**src/rtl/video_timing_gen_pkg.sv**
```systemverilog
// Shared raster timing types, standard modes and total-length helpers
// for the display path.
package video_timing_pkg;

    typedef struct packed {
        int unsigned h_visible;
        int unsigned h_fp;
        int unsigned h_sync;
        int unsigned h_bp;
        int unsigned v_visible;
        int unsigned v_fp;
        int unsigned v_sync;
        int unsigned v_bp;
    } timing_t;

    localparam timing_t MODE_640x480_60 = '{
        h_visible: 640, h_fp: 16, h_sync: 96,  h_bp: 48,
        v_visible: 480, v_fp: 10, v_sync: 2,   v_bp: 33
    };

    localparam timing_t MODE_800x600_60 = '{
        h_visible: 800, h_fp: 40, h_sync: 128, h_bp: 88,
        v_visible: 600, v_fp: 1,  v_sync: 4,   v_bp: 23
    };

    function automatic int unsigned h_total(input timing_t t);
        return t.h_visible + t.h_fp + t.h_sync + t.h_bp;
    endfunction

    function automatic int unsigned v_total(input timing_t t);
        return t.v_visible + t.v_fp + t.v_sync + t.v_bp;
    endfunction

endpackage

```
**src/rtl/video_timing_gen_if.sv**
```systemverilog
// Raster timing bundle driven by the generator towards renderer and output stage.
interface video_timing_gen_if #(
    parameter int unsigned CW = 10
) ();

    logic          pix_ce;
    logic [CW-1:0] x;
    logic [CW-1:0] y;
    logic          hsync;
    logic          vsync;
    logic          video_on;
    logic          line_start;
    logic          frame_start;

    modport master (
        output pix_ce, x, y, hsync, vsync, video_on, line_start, frame_start
    );

    modport slave (
        input pix_ce, x, y, hsync, vsync, video_on, line_start, frame_start
    );

endinterface

```
**src/rtl/video_timing_gen_pix_ce_div.sv**
```systemverilog
// Pixel clock-enable divider: one pix_ce per CLK_DIV enabled system clocks.
module pix_ce_div #(
    parameter int unsigned CLK_DIV = 4
) (
    input  logic clk,
    input  logic reset,
    input  logic en,
    output logic pix_ce
);

    localparam int unsigned   DW       = (CLK_DIV > 1) ? $clog2(CLK_DIV) : 1;
    localparam logic [DW-1:0] DIV_LAST = DW'(CLK_DIV - 1);

    logic [DW-1:0] div_q;
    logic [DW-1:0] div_d;

    always_comb begin
        div_d = div_q + DW'(1);
        if (!en || (div_q == DIV_LAST)) begin
            div_d = '0;
        end
    end

    always_ff @(posedge clk) begin
        if (reset) begin
            div_q <= '0;
        end else begin
            div_q <= div_d;
        end
    end

    // With CLK_DIV=1 this is constantly high; the generator qualifies it with en.
    assign pix_ce = (div_q == DIV_LAST);

endmodule

```
**src/rtl/video_timing_gen.sv**
```systemverilog
// Parametrised raster timing generator: pixel position, syncs, blanking and
// line/frame strobes, advanced by an internal pixel clock-enable.
module video_timing_gen
    import video_timing_pkg::*;
#(
    parameter int unsigned CLK_DIV    = 4,
    parameter int unsigned CW         = 10,
    parameter int unsigned H_VISIBLE  = MODE_640x480_60.h_visible,
    parameter int unsigned H_FP       = MODE_640x480_60.h_fp,
    parameter int unsigned H_SYNC     = MODE_640x480_60.h_sync,
    parameter int unsigned H_BP       = MODE_640x480_60.h_bp,
    parameter int unsigned V_VISIBLE  = MODE_640x480_60.v_visible,
    parameter int unsigned V_FP       = MODE_640x480_60.v_fp,
    parameter int unsigned V_SYNC     = MODE_640x480_60.v_sync,
    parameter int unsigned V_BP       = MODE_640x480_60.v_bp,
    parameter bit          H_SYNC_POL = 1'b0,
    parameter bit          V_SYNC_POL = 1'b0
) (
    input  logic               clk,
    input  logic               reset,
    input  logic               en,
    video_timing_gen_if.master vid
);

    localparam timing_t TIMING = '{
        h_visible: H_VISIBLE, h_fp: H_FP, h_sync: H_SYNC, h_bp: H_BP,
        v_visible: V_VISIBLE, v_fp: V_FP, v_sync: V_SYNC, v_bp: V_BP
    };
    localparam int unsigned      H_TOTAL   = h_total(TIMING);
    localparam int unsigned      V_TOTAL   = v_total(TIMING);
    localparam longint unsigned  CNT_RANGE = 64'(1) << CW;

    if ((64'(H_TOTAL) > CNT_RANGE) || (64'(V_TOTAL) > CNT_RANGE)) begin : g_bad_range
        $error("video_timing_gen: H_TOTAL or V_TOTAL exceeds 2**CW");
    end
    if ((CLK_DIV == 0) || (H_VISIBLE == 0) || (H_FP == 0) || (H_SYNC == 0) || (H_BP == 0) ||
        (V_VISIBLE == 0) || (V_FP == 0) || (V_SYNC == 0) || (V_BP == 0)) begin : g_bad_segment
        $error("video_timing_gen: CLK_DIV and all segment lengths must be non-zero");
    end

    localparam logic [CW-1:0] H_VIS_END = CW'(H_VISIBLE);
    localparam logic [CW-1:0] HS_START  = CW'(H_VISIBLE + H_FP);
    localparam logic [CW-1:0] HS_END    = CW'(H_VISIBLE + H_FP + H_SYNC);
    localparam logic [CW-1:0] H_LAST    = CW'(H_TOTAL - 1);
    localparam logic [CW-1:0] V_VIS_END = CW'(V_VISIBLE);
    localparam logic [CW-1:0] VS_START  = CW'(V_VISIBLE + V_FP);
    localparam logic [CW-1:0] VS_END    = CW'(V_VISIBLE + V_FP + V_SYNC);
    localparam logic [CW-1:0] V_LAST    = CW'(V_TOTAL - 1);

    logic          pix_ce;
    logic [CW-1:0] hc_q, hc_d, vc_q, vc_d;
    logic [CW-1:0] x_q, x_d, y_q, y_d;
    logic          hsync_q, hsync_d, vsync_q, vsync_d, video_on_q, video_on_d;
    logic          line_start_q, line_start_d, frame_start_q, frame_start_d;

    pix_ce_div #(.CLK_DIV(CLK_DIV)) u_pix_ce_div (
        .clk    (clk),
        .reset  (reset),
        .en     (en),
        .pix_ce (pix_ce)
    );

    // Outputs present the decode of (hc,vc) on each pixel edge, then the counter advances.
    always_comb begin
        hc_d          = hc_q;
        vc_d          = vc_q;
        x_d           = x_q;
        y_d           = y_q;
        hsync_d       = hsync_q;
        vsync_d       = vsync_q;
        video_on_d    = video_on_q;
        line_start_d  = 1'b0;
        frame_start_d = 1'b0;
        if (!en) begin
            hc_d       = '0;
            vc_d       = '0;
            x_d        = '0;
            y_d        = '0;
            hsync_d    = ~H_SYNC_POL;
            vsync_d    = ~V_SYNC_POL;
            video_on_d = 1'b0;
        end else if (pix_ce) begin
            x_d           = hc_q;
            y_d           = vc_q;
            hsync_d       = ((hc_q >= HS_START) && (hc_q < HS_END)) ? H_SYNC_POL : ~H_SYNC_POL;
            vsync_d       = ((vc_q >= VS_START) && (vc_q < VS_END)) ? V_SYNC_POL : ~V_SYNC_POL;
            video_on_d    = (hc_q < H_VIS_END) && (vc_q < V_VIS_END);
            line_start_d  = (hc_q == '0);
            frame_start_d = (hc_q == '0) && (vc_q == '0);
            if (hc_q == H_LAST) begin
                hc_d = '0;
                vc_d = (vc_q == V_LAST) ? '0 : vc_q + CW'(1);
            end else begin
                hc_d = hc_q + CW'(1);
            end
        end
    end

    always_ff @(posedge clk) begin
        if (reset) begin
            hc_q          <= '0;
            vc_q          <= '0;
            x_q           <= '0;
            y_q           <= '0;
            hsync_q       <= ~H_SYNC_POL;
            vsync_q       <= ~V_SYNC_POL;
            video_on_q    <= 1'b0;
            line_start_q  <= 1'b0;
            frame_start_q <= 1'b0;
        end else begin
            hc_q          <= hc_d;
            vc_q          <= vc_d;
            x_q           <= x_d;
            y_q           <= y_d;
            hsync_q       <= hsync_d;
            vsync_q       <= vsync_d;
            video_on_q    <= video_on_d;
            line_start_q  <= line_start_d;
            frame_start_q <= frame_start_d;
        end
    end

    assign vid.pix_ce      = pix_ce;
    assign vid.x           = x_q;
    assign vid.y           = y_q;
    assign vid.hsync       = hsync_q;
    assign vid.vsync       = vsync_q;
    assign vid.video_on    = video_on_q;
    assign vid.line_start  = line_start_q;
    assign vid.frame_start = frame_start_q;

endmodule
```
**src/flat_wrapper.sv**
```systemverilog
// flat-port wrapper written by rule: the top's interface ports become plain ports
module video_timing_gen_flat import video_timing_pkg::*;
#(
    parameter int unsigned CLK_DIV    = 4,
    parameter int unsigned CW         = 10,
    parameter int unsigned H_VISIBLE  = MODE_640x480_60.h_visible,
    parameter int unsigned H_FP       = MODE_640x480_60.h_fp,
    parameter int unsigned H_SYNC     = MODE_640x480_60.h_sync,
    parameter int unsigned H_BP       = MODE_640x480_60.h_bp,
    parameter int unsigned V_VISIBLE  = MODE_640x480_60.v_visible,
    parameter int unsigned V_FP       = MODE_640x480_60.v_fp,
    parameter int unsigned V_SYNC     = MODE_640x480_60.v_sync,
    parameter int unsigned V_BP       = MODE_640x480_60.v_bp,
    parameter bit          H_SYNC_POL = 1'b0,
    parameter bit          V_SYNC_POL = 1'b0
)
  (clk, reset, en, vid_pix_ce, vid_x, vid_y, vid_hsync, vid_vsync, vid_video_on, vid_line_start, vid_frame_start);
  video_timing_gen_if #(.CW(CW)) vid_i ();
  input  logic clk;
  input  logic reset;
  input  logic en;
  output wire logic [$bits(vid_i.pix_ce)-1:0] vid_pix_ce;
  output wire logic [$bits(vid_i.x)-1:0] vid_x;
  output wire logic [$bits(vid_i.y)-1:0] vid_y;
  output wire logic [$bits(vid_i.hsync)-1:0] vid_hsync;
  output wire logic [$bits(vid_i.vsync)-1:0] vid_vsync;
  output wire logic [$bits(vid_i.video_on)-1:0] vid_video_on;
  output wire logic [$bits(vid_i.line_start)-1:0] vid_line_start;
  output wire logic [$bits(vid_i.frame_start)-1:0] vid_frame_start;
  assign vid_pix_ce = vid_i.pix_ce;
  assign vid_x = vid_i.x;
  assign vid_y = vid_i.y;
  assign vid_hsync = vid_i.hsync;
  assign vid_vsync = vid_i.vsync;
  assign vid_video_on = vid_i.video_on;
  assign vid_line_start = vid_i.line_start;
  assign vid_frame_start = vid_i.frame_start;
  video_timing_gen #(.CLK_DIV(CLK_DIV), .CW(CW), .H_VISIBLE(H_VISIBLE), .H_FP(H_FP), .H_SYNC(H_SYNC), .H_BP(H_BP), .V_VISIBLE(V_VISIBLE), .V_FP(V_FP), .V_SYNC(V_SYNC), .V_BP(V_BP), .H_SYNC_POL(H_SYNC_POL), .V_SYNC_POL(V_SYNC_POL)) u_core (.clk(clk), .reset(reset), .en(en), .vid(vid_i));
endmodule
```
**config.mk**
```make
export PLATFORM = ihp-sg13g2
export DESIGN_NAME = video_timing_gen_flat
export DESIGN_NICKNAME = d
export VERILOG_FILES = /design/src/rtl/video_timing_gen_pkg.sv /design/src/rtl/video_timing_gen_if.sv /design/src/rtl/video_timing_gen_pix_ce_div.sv /design/src/rtl/video_timing_gen.sv /design/src/flat_wrapper.sv
export SDC_FILE = /design/constraint.sdc
export NUM_CORES = 1
export LEC_CHECK = 0
export BUFFER_PORTS_ARGS = -buffer_cell sg13g2_buf_2
export CAP_MARGIN = 20
export CORE_AREA = 20 20 148 151
export DETAILED_ROUTE_END_ITERATION = 16
export DIE_AREA = 0 0 168 171
export PLACE_DENSITY = 0.42
export SLEW_MARGIN = 20
export SYNTH_ARGS = -nofsm -noshare
export SYNTH_HDL_FRONTEND = slang
export SYNTH_SLANG_ARGS = --single-unit
```
**constraint.sdc**
```tcl
create_clock -name clk -period 2.8 [get_ports clk]
set_input_delay 0.84 -clock clk [delete_from_list [all_inputs] [get_ports clk]]
set_output_delay 0.84 -clock clk [all_outputs]
set_load 0.03 [all_outputs]
```
==> reports/qor.txt, run 1 <==
Clock sinks - 47
Share of layout cells above drive strength 1 - 12.54%
DR pass1 iterations - 4
Slew Viols, Final - 0
Slew headroom - 84.62%
Total track usage - 3.775%
DP HPWL - 5498 um
RSZ-0062 raised after global routing - no
Clock Skew - 0.004734 ns
Synth Cell Area - 0.003999 mm2
CP required - 1.96 ns
Fillers - 1,107
Syn avg cell area - 17.16 um2
Die Width - 168 um
Sequential share of the synthesized area - 57.58%
IO Port Bufs - 28
Post-route ant nets - 0
Crit path time final - 1.654 ns
Clk Latency, worst-skew pair - 0.24 ns
Commonest non-fill, non-tap cell in the layout - nand2_1
Yosys cell types - 30
Net Sw Power - 167.8 uW
WL per Instance - 22.83 um
Yosys top cell area share - 57.58%
Hold Worst Slack - 0.2799 ns
Total power - 1194 uW
Worst Hold Class - flop to flop
PD cells - 253.6 mW/mm2
Yosys reg bits - 47
Period utilization - 59.07%
Bufs on Longest Clock Path - 2
Largest net degree at the start of global routing - 9
Vias in the first global route - 1,841
Number of CTS-inserted buffers - 9
# IOs - 29
Total gr overflow - 0
Kind of critical path - flop to primary output
Worst setup EP type - primary output
Setup WS post-layout - 1.146 ns
YS warnings - 1
Placed Cells - 309
Peak supply drop - 2.326 mV
Clock share of power - 22.6%
Commonest non-fill, non-tap cells in the layout - 53 x nand2_1, 47 x dfrbpq_1, 47 x tiehi
R2r startpoint - u_core.hc_q[1]
Synth area leader - dfrbpq_1
Initial antenna violation count - 0
Logic gate share of total power - 1.8%
Ranking of synthesized cells by area - dfrbpq_1 58%, nand2_1 9.6%, a21oi_1 5.4%
Slew @ Worst Pin - 0.3857 ns
Via-per-instance ratio - 5.317
Pre-CTS WS - 1.070 ns
Final Non-Filler Cells - 319
Status - complete, no violations
Highest net fanout along the worst path - 5
Int Power - 1026 uW
# nets final - 323
Net Sw Frac - 14.05%
Row Count - 33
Final setup viols - 0
DRC violations left - 0
1st-iter DRT viols - 53
Crit path DAT - 0.81 ns
TNS Setup - 0 ns
Clk slew on worst S/H paths - 0.04 ns
Hold Fails Final Rpt - 0
Crit start category - flop
Sequential share of power - 75.6%
Die Area - 0.02873 mm2
Hold Buf Count CTS - 0
CTS HTree Levels - 3
Max-Cap Viols - 0
Lkg Pwr - 0.7048 uW
Starting Density - 25.11%
First-pass GRT wire length - 11,910 um
Antenna fix cells - 0
Max Fclk - 0.6046 GHz
PostCTS Resize Cnt - 0
Tapcells - 0
Layout area overhead - 17.79%
Hold Startpoint - u_core.u_pix_ce_div.div_q[0]
Vias - 1,696
Routability cong. - 0.4756
Post-Route WL - 7284 um
Postcts setup bufs - 0
Core ar. - 0.01593 mm2
Gate Count Post-Synth - 233
CTS tree - done
Max-fanout violation count - 0
CP Launch Point - u_core.u_pix_ce_div.div_q[0]
Root buf cell - buf_4
Die height - 171 um
worst max-delay path: stages, from the launching register on:
cell and delay (ns):
dfrbpq_1 0.20, nand2_1 0.07, inv_1 0.14, buf_2 0.16
routing by layer:
metal	up-vias	wire (um)	GRT usage, %	part of all wire [%]
Metal5	-	0	0	0
Metal4	0	69	0	0.95
Metal3	14	3351	6.095	46
Metal2	732	3863	9.425	53
Metal1	950	-	-	-
stage by stage:
| stage | instance area [um2] | utilization [%] |
|---|---|---|
| final | 4710 | 29.57 |
| after detailed placement | 4574 | 28.72 |
| after global routing | 4710 | 29.57 |
| after CTS | 4710 | 29.57 |
| after global placement | 4574 | 28.72 |
| after floorplan | 4333 | - |
final cells by class:
class	instances	area (um2)	share of cell area [%]
Inverter	5	27.22	0.5778
Sequential cell	47	2302	48.88
Clock buffer	9	130.6	2.774
Clock inverter	1	5.443	0.1156
Timing Repair Buffer	42	355.6	7.550
Tie cell	47	341.1	7.242
Multi-Input combinational cell	168	1548	32.86
cells by family after synthesis:
group	Yosys count	synth area share, %
other cells	1	0.1815
xor+xnor	17	6.171
compound gates	35	8.166
flops	47	57.58
buf+inv	17	3.539
simple gates	116	24.37
sequential cells by signal (all words and copies together) (netlist names), 2 cells and up:
signal / flops
u_core.vid.x: 10
u_core.hc_q: 10
u_core.vid.y: 10
u_core.u_pix_ce_div.div_q: 2
u_core.vc_q: 10
final timing paths:
check | cells after the start | slack, ns | endpoint
setup / recovery | 3 | 1.15 | vid_pix_ce
hold / removal | 1 | 0.28 | u_core.u_pix_ce_div.div_q[0]
setup reg to reg | 5 | 1.44 | u_core.vc_q[0]
hold reg to reg | 1 | 0.28 | u_core.u_pix_ce_div.div_q[0]
power by group through the flow:
stage | logic, uW | clock network (uW) | registers (uW)
3_3_place_gp | 21.1 | 0 | 915
5_1_grt | 25.3 | 307 | 901
6_report | 21.5 | 270 | 903
4_1_cts | 21.2 | 283 | 902
3_5_place_dp | 21.1 | 0 | 915
2_1_floorplan | 15.1 | 0 | 915
synth_stat cells, drive strengths merged:
master and number:
nor2b 1, nor2 23, dfrbpq 47, xnor2 9
nand2 54, and3 1, buf 12, nor4 11
or2 3, and4 1, and2 1, or3 3
nand3 6, a21o 2, nand4 5, inv 5
nor3 5, xor2 8, a22oi 1, a21oi 24
or4 1, tiehi 1, nand2b 1, o21ai 8
Power figures use the tool's default switching activity.
==> run 2: changes to the inputs <==
--- a/config.mk
+++ b/config.mk
@@ -5,12 +5,13 @@
 export SDC_FILE = /design/constraint.sdc
 export NUM_CORES = 1
 export LEC_CHECK = 0
+export ABC_AREA = 1
 export BUFFER_PORTS_ARGS = -buffer_cell sg13g2_buf_2
 export CAP_MARGIN = 20
-export CORE_AREA = 20 20 148 151
+export CORE_AREA = 20 20 146 149
 export DETAILED_ROUTE_END_ITERATION = 16
-export DIE_AREA = 0 0 168 171
-export PLACE_DENSITY = 0.42
+export DIE_AREA = 0 0 166 169
+export PLACE_DENSITY = 0.43
 export SLEW_MARGIN = 20
 export SYNTH_ARGS = -nofsm -noshare
 export SYNTH_HDL_FRONTEND = slang
==> constraint.sdc (replaced) <==
create_clock -name clk -period 1.4 [get_ports clk]
set_input_delay 0.42 -clock clk [delete_from_list [all_inputs] [get_ports clk]]
set_output_delay 0.42 -clock clk [all_outputs]
set_load 0.03 [all_outputs]
==> run 2 against run 1 <==
Clock power up 98%. Area after synthesis down 2.9%. Clock-buffer cell count unchanged. Sequential power up 100%. First-iteration DRC count down 28%. Final cell count up 5.3%. Die area down 2.3%. Combinational power rose to 2.6 times the previous value.
==> reports/qor.txt, run 2 <==
Top cell family by delay on the critical path - buffers and inverters
PostCTS Resize Cnt - 0 (unchanged)
Row Count - 33 (unchanged)
CP Cell Sequence - nand2_2, inv_1, buf_2
Layout area overhead - 20.33%
Syn avg cell area - 15.91 um2 (-7.3%)
Fillers - 1,091 (-1.4%)
CTS HTree Levels - 3 (unchanged)
Placement Cell Area - 0.004536 mm2 (-0.83%)
Clock Skew - 0.007017 ns (+0.002283 ns)
Kind of critical path - flop to primary output
Antenna fix cells - 0 (unchanged)
Crit path time final - 1.226 ns
CP required - 0.98 ns (-0.98 ns)
Status - complete, no violations
Share of layout cells above drive strength 1 - 17.56% (+5.0 points)
Setup WS post-layout - 0.1743 ns (-0.9717 ns)
Post-route ant nets - 0 (unchanged)
Bufs on Longest Clock Path - 2 (unchanged)
RSZ-0062 raised after global routing - no
Total track usage - 3.739% (-0.036 points)
Commonest non-fill, non-tap cells in the layout - 47 x dfrbpq_1, 47 x tiehi, 38 x nand2_1
Root buf cell - buf_4
Tapcells - 0 (unchanged)
Sequential share of the synthesized area - 59.30% (+1.7 points)
Number of CTS-inserted buffers - 9 (unchanged)
Yosys reg bits - 47 (unchanged)
Yosys cell types - 20 (-33%)
PD cells - 515.0 mW/mm2 (+100%)
Yosys top cell area share - 59.30% (+1.7 points)
Routability cong. - 0.4907 (+3.2%)
Vias - 1,661 (-2.1%)
DR pass1 iterations - 4 (unchanged)
Pre-CTS WS - 0.1691 ns (-0.9014 ns)
Die height - 169 um (-1.2%)
First-pass GRT wire length - 11,430 um (-4.0%)
Vias in the first global route - 1,814 (-1.5%)
Critical-path top delay cell - dfrbpq_1
Starting Density - 24.75% (-0.36 points)
Slew headroom - 88.36% (+3.7 points)
TNS Setup - 0 ns (unchanged)
Clock sinks - 47 (unchanged)
Ranking of synthesized cells by area - dfrbpq_1 59%, nand2_1 7.1%, o21ai_1 5.8%
# nets final - 340 (+5.3%)
Final setup viols - 0 (unchanged)
# IOs - 29 (unchanged)
Via-per-instance ratio - 4.943 (-7.0%)
Crit path DAT - 0.81 ns (about the same)
Critical path buffer and inverter count - 2 (unchanged)
Initial antenna violation count - 0 (unchanged)
Mux contribution to synthesized area - 0% (unchanged)
Postcts setup bufs - 0 (unchanged)
Hold Buf Count CTS - 0 (unchanged)
Max-Cap Viols - 0 (unchanged)
Synth area leader - dfrbpq_1
XOR/XNOR Fraction of Synth Area - 0% (-6.2 points)
Clk Latency, worst-skew pair - 0.24 ns (about the same)
Worst setup EP type - primary output
Commonest cells in the netlist - 47 x dfrbpq_1, 38 x nand2_1, 36 x inv_1
Count leader, synth - dfrbpq_1
Gate Count Post-Synth - 244 (+4.7%)
Compound-Gate Fraction of Synth Area - 8.269% (+0.10 points)
Max-fanout violation count - 0 (unchanged)
Total power - 2406 uW (+100%)
Total gr overflow - 0 (unchanged)
YS warnings - 1 (unchanged)
Post-Route WL - 7190 um (-1.3%)
Largest net degree at the start of global routing - 9 (unchanged)
DP HPWL - 5793 um (+5.4%)
WL per Instance - 21.40 um (-6.3%)
Lkg Pwr - 0.6955 uW (-1.3%)
Design Area, Final - 0.004672 mm2 (-0.81%)
CTS tree - done
Worst path max stage delay - 0.21 ns (about the same)
1st-iter DRT viols - 38 (-28%)
Slew Viols, Final - 0 (unchanged)
Crit start category - flop
IO Port Bufs - 28 (unchanged)
Clk slew on worst S/H paths - 0.04 ns (about the same)
Hold Fails Final Rpt - 0 (unchanged)
Synth Cell Area - 0.003883 mm2 (-2.9%)
Synthesized-area fraction occupied by and/or/nand/nor cells - 25.61% (+1.2 points)
Core ar. - 0.01569 mm2 (-1.5%)
Largest family of logic cells by synthesized area - simple AND/OR/NAND/NOR gates
DRC violations left - 0 (unchanged)
Peak supply drop - 5.002 mV (+120%)
Final Core Density - 29.78% (+0.21 points)
Period utilization - 87.55%
Die Width - 166 um (-1.2%)
Worst Hold Class - flop to flop
Max Fclk - 0.8159 GHz
Highest net fanout along the worst path - 4 (-1)
Slew @ Worst Pin - 0.2919 ns (-0.09380 ns)
Main synth FF type - dfrbpq_1
Die Area - 0.02805 mm2 (-2.3%)
run 2: metal layers:
metal	part of all wire, %	wire [um]	vias up	track usage [%]
Metal3	49	3512	0	6.515
Metal4	0	0	0	0
Metal2	51	3678	700	8.692
Metal5	0	0	-	0
Metal1	-	-	961	-
run 2: final timing paths:
check | startpoint | endpoint | slack, ns | depth (start not counted)
setup / recovery | u_core.u_pix_ce_div.div_q[0] | vid_pix_ce | 0.17 | 3
hold reg to reg | u_core.u_pix_ce_div.div_q[0] | u_core.u_pix_ce_div.div_q[0] | 0.29 | 1
setup reg to reg | u_core.hc_q[8] | u_core.vc_q[0] | 0.25 | 8
hold / removal | u_core.u_pix_ce_div.div_q[0] | u_core.u_pix_ce_div.div_q[0] | 0.29 | 1
run 2: power by group:
group          total, uW  switching [uW]  internal, uW
Sequential          1820            3.26          1810
Combinational       55.3            41.7          13.6
Clock                535             296           239
Total               2410             340          2060
run 2: cell type report:
type,count,area (um2),share of cell area (%)
flip-flops and latches,47,2302,49.28
multi-input cells,152,1315,28.16
repair buffers,41,359.3,7.689
tie cells,47,341.1,7.301
inverters,39,217.7,4.660
clock buffers,9,130.6,2.796
clock inverters,1,5.443,0.1165
run 2: per-stage QoR:
step	instances	hold slack (ns)
after CTS	336	0.2947
after global routing	336	0.3095
after detailed placement	326	0.2801
final	336	0.2901
after global placement	326	0.2766
after floorplan	290	0.2590
run 2: kinds of logic (layout without fill, tap and decap cells):
logic type | after synthesis | after routing
AOI/OAI and AO/OA | 35 | 35
buffers and inverters | 44 | 90
DFF | 47 | 47
other | 1 | 47
and+or+nand+nor | 117 | 117
==> run 3: changes to the inputs <==
--- a/config.mk
+++ b/config.mk
@@ -5,12 +5,11 @@
 export SDC_FILE = /design/constraint.sdc
 export NUM_CORES = 1
 export LEC_CHECK = 0
-export ABC_AREA = 1
 export BUFFER_PORTS_ARGS = -buffer_cell sg13g2_buf_2
 export CAP_MARGIN = 20
-export CORE_AREA = 20 20 146 149
+export CORE_AREA = 20 20 148 151
 export DETAILED_ROUTE_END_ITERATION = 16
-export DIE_AREA = 0 0 166 169
+export DIE_AREA = 0 0 168 171
 export PLACE_DENSITY = 0.43
 export SLEW_MARGIN = 20
 export SYNTH_ARGS = -nofsm -noshare
==> run 3 against run 2 <==
Register-to-register slack lost 0.13 ns. Cell area grew 3.1%. Critical path depth grew 2. Via count grew 5.6%. Clock skew shrank 0.0048 ns.
==> reports/qor.txt, run 3 (synthesized netlist as in run 1, its figures left out) <==
Clock Skew - 0.002199 ns (-0.004818 ns)
WL per Instance - 21.97 um (+2.7%)
Root buf cell - buf_4
DP HPWL - 5662 um (-2.3%)
Largest net degree at the start of global routing - 9 (unchanged)
Die Area - 0.02873 mm2 (+2.4%)
Antenna fix cells - 0 (unchanged)
Logic gate share of total power - 1.9% (-0.4 points)
Crit path top cell by count - o21ai_1
CP required - 1.51 ns (+0.53 ns)
Die height - 171 um (+1.2%)
Post-route ant nets - 0 (unchanged)
Layout area overhead - 20.42% (about the same)
Lkg Pwr - 0.7001 uW (+0.67%)
Worst path max stage delay - 0.29 ns (+0.08 ns)
Total gr overflow - 0 (unchanged)
Top cell family by delay on the critical path - simple AND/OR/NAND/NOR gates
Net Sw Frac - 13.91% (-0.24 points)
CTS tree - done
Fillers - 1,104 (+1.2%)
CP Cell Sequence - nand3_1, or3_1, o21ai_1, buf_1, o21ai_1
IO Port Bufs - 28 (unchanged)
DRC violations left - 0 (unchanged)
Max-fanout violation count - 0 (unchanged)
Row Count - 33 (unchanged)
Total track usage - 3.782% (+0.043 points)
Post-Route WL - 7316 um (+1.8%)
Hold Fails Final Rpt - 0 (unchanged)
TNS Setup - 0 ns (unchanged)
Clk slew on worst S/H paths - 0.05 ns (about the same)
Total power - 2386 uW (-0.84%)
Final Core Density - 30.23% (+0.45 points)
Crit path time final - 1.285 ns (+0.05926 ns)
# IOs - 29 (unchanged)
Area taken by multi-input logic gates - 0.001551 mm2 (+18%)
Commonest non-fill, non-tap cells in the layout - 52 x nand2_1, 47 x dfrbpq_1, 47 x tiehi
Net Sw Power - 331.8 uW (-2.5%)
Tapcells - 0 (unchanged)
Slew headroom - 86.89% (-1.5 points)
Via-per-instance ratio - 5.267 (+6.6%)
Hold Worst Slack - 0.2967 ns (+0.006650 ns)
Kind of critical path - flop to flop
PD cells - 495.4 mW/mm2 (-3.8%)
Reg2Reg Depth - 5 (-3)
Hold Path Depth - 1 (unchanged)
Cell depth of the worst setup path - 5 (+2)
Share of layout cells above drive strength 1 - 12.31% (-5.2 points)
Sequential share of power - 75.7% (+0.2 points)
Status - complete, no violations
Worst setup EP type - flop
Critical-path top delay cell - or3_1
Crit path DAT - 1.40 ns (+0.59 ns)
Period utilization - 91.78% (+4.2 points)
Sequential cell area - 0.002302 mm2 (unchanged)
# nets final - 337 (-0.88%)
Initial antenna violation count - 0 (unchanged)
Commonest non-fill, non-tap cell in the layout - nand2_1
Postcts setup bufs - 0 (unchanged)
Final setup viols - 0 (unchanged)
Critical path buffer and inverter count - 1 (-1)
Max-Cap Viols - 0 (unchanged)
Bufs on Longest Clock Path - 2 (unchanged)
Hold Buf Count CTS - 0 (unchanged)
Highest net fanout along the worst path - 6 (+2)
Vias - 1,754 (+5.6%)
DR pass1 iterations - 4 (unchanged)
Clock sinks - 47 (unchanged)
Max Fclk - 0.7782 GHz (-4.6%)
1st-iter DRT viols - 45 (+18%)
Number of CTS-inserted buffers - 9 (unchanged)
RSZ-0062 raised after global routing - no
Crit start category - flop
Starting Density - 25.11% (+0.36 points)
Slew Viols, Final - 0 (unchanged)
Worst Hold Class - flop to flop
CTS HTree Levels - 3 (unchanged)
Clock share of power - 22.4% (+0.2 points)
Slew @ Worst Pin - 0.3287 ns (+0.03685 ns)
Die Width - 168 um (+1.2%)
First-pass GRT wire length - 12,130 um (+6.2%)
Clk Latency, worst-skew pair - 0.23 ns (about the same)
Vias in the first global route - 1,889 (+4.1%)
Int Power - 2053 uW (-0.57%)
Peak supply drop - 10.28 mV (+110%)
Core ar. - 0.01593 mm2 (+1.5%)
Routability cong. - 0.4803 (-2.1%)
[run 3: changes by cell type in the layout (fill, tap and decap cells not counted), sizes merged, moves of 9 or more]
cell,delta
xnor2,+9
nand2,+11
a21oi,+16
nor2,-14
nor3,-13
inv,-34
buf,+15
nor4,+9
o21ai,-17
[run 3: final timing paths]
path | endpoint | slack [ns] | startpoint
setup / recovery | u_core.vc_q[0] | 0.12 | u_core.hc_q[0]
hold / removal | u_core.u_pix_ce_div.div_q[0] | 0.30 | u_core.u_pix_ce_div.div_q[0]
setup reg to reg | u_core.vc_q[0] | 0.12 | u_core.hc_q[0]
hold reg to reg | u_core.u_pix_ce_div.div_q[0] | 0.30 | u_core.u_pix_ce_div.div_q[0]
[run 3: power by group through the flow]
| stage | Combinational, uW | Sequential, uW | Clock [uW] |
|---|---|---|---|
| after floorplan | 30.1 | 1830 | 0 |
| final | 45.2 | 1810 | 534 |
| after CTS | 44.9 | 1800 | 564 |
| after global placement | 44.9 | 1830 | 0 |
| after detailed placement | 44.8 | 1830 | 0 |
| after global routing | 53.9 | 1800 | 620 |
[run 3: per-layer routing]
layer	share of wire, %	GRT usage (%)	routed length (um)	vias to the layer above
Metal1	-	-	-	974
Metal3	48	6.313	3531	14
Metal2	50	9.166	3655	766
Metal5	0	0	0	-
Metal4	1.7	0	128	0
[run 3: repair_timing]
item                                    4_1_cts  5_1_grt
hold endpoints to repair                      0        0
resized for setup                             0        1
endpoints found under the setup margin        0        2
[run 3: cell type report]
cell class | instances | share of cell area [%]
Clock buffer | 9 | 2.713
Clock inverter | 1 | 0.1130
Sequential cell | 47 | 47.81
Timing Repair Buffer | 56 | 9.495
Tie cell | 47 | 7.084
Multi-Input combinational cell | 168 | 32.22
Inverter | 5 | 0.5652
[run 3: per-stage QoR]
step | setup WS [ns] | cell area [um2] | std cells
floorplan | 0.2595 | 4333 | 279
global placement | 0.1332 | 4676 | 323
detailed placement | 0.1332 | 4676 | 323
CTS | 0.07666 | 4812 | 333
global route | 0.01941 | 4815 | 333
finish | 0.1150 | 4815 | 333
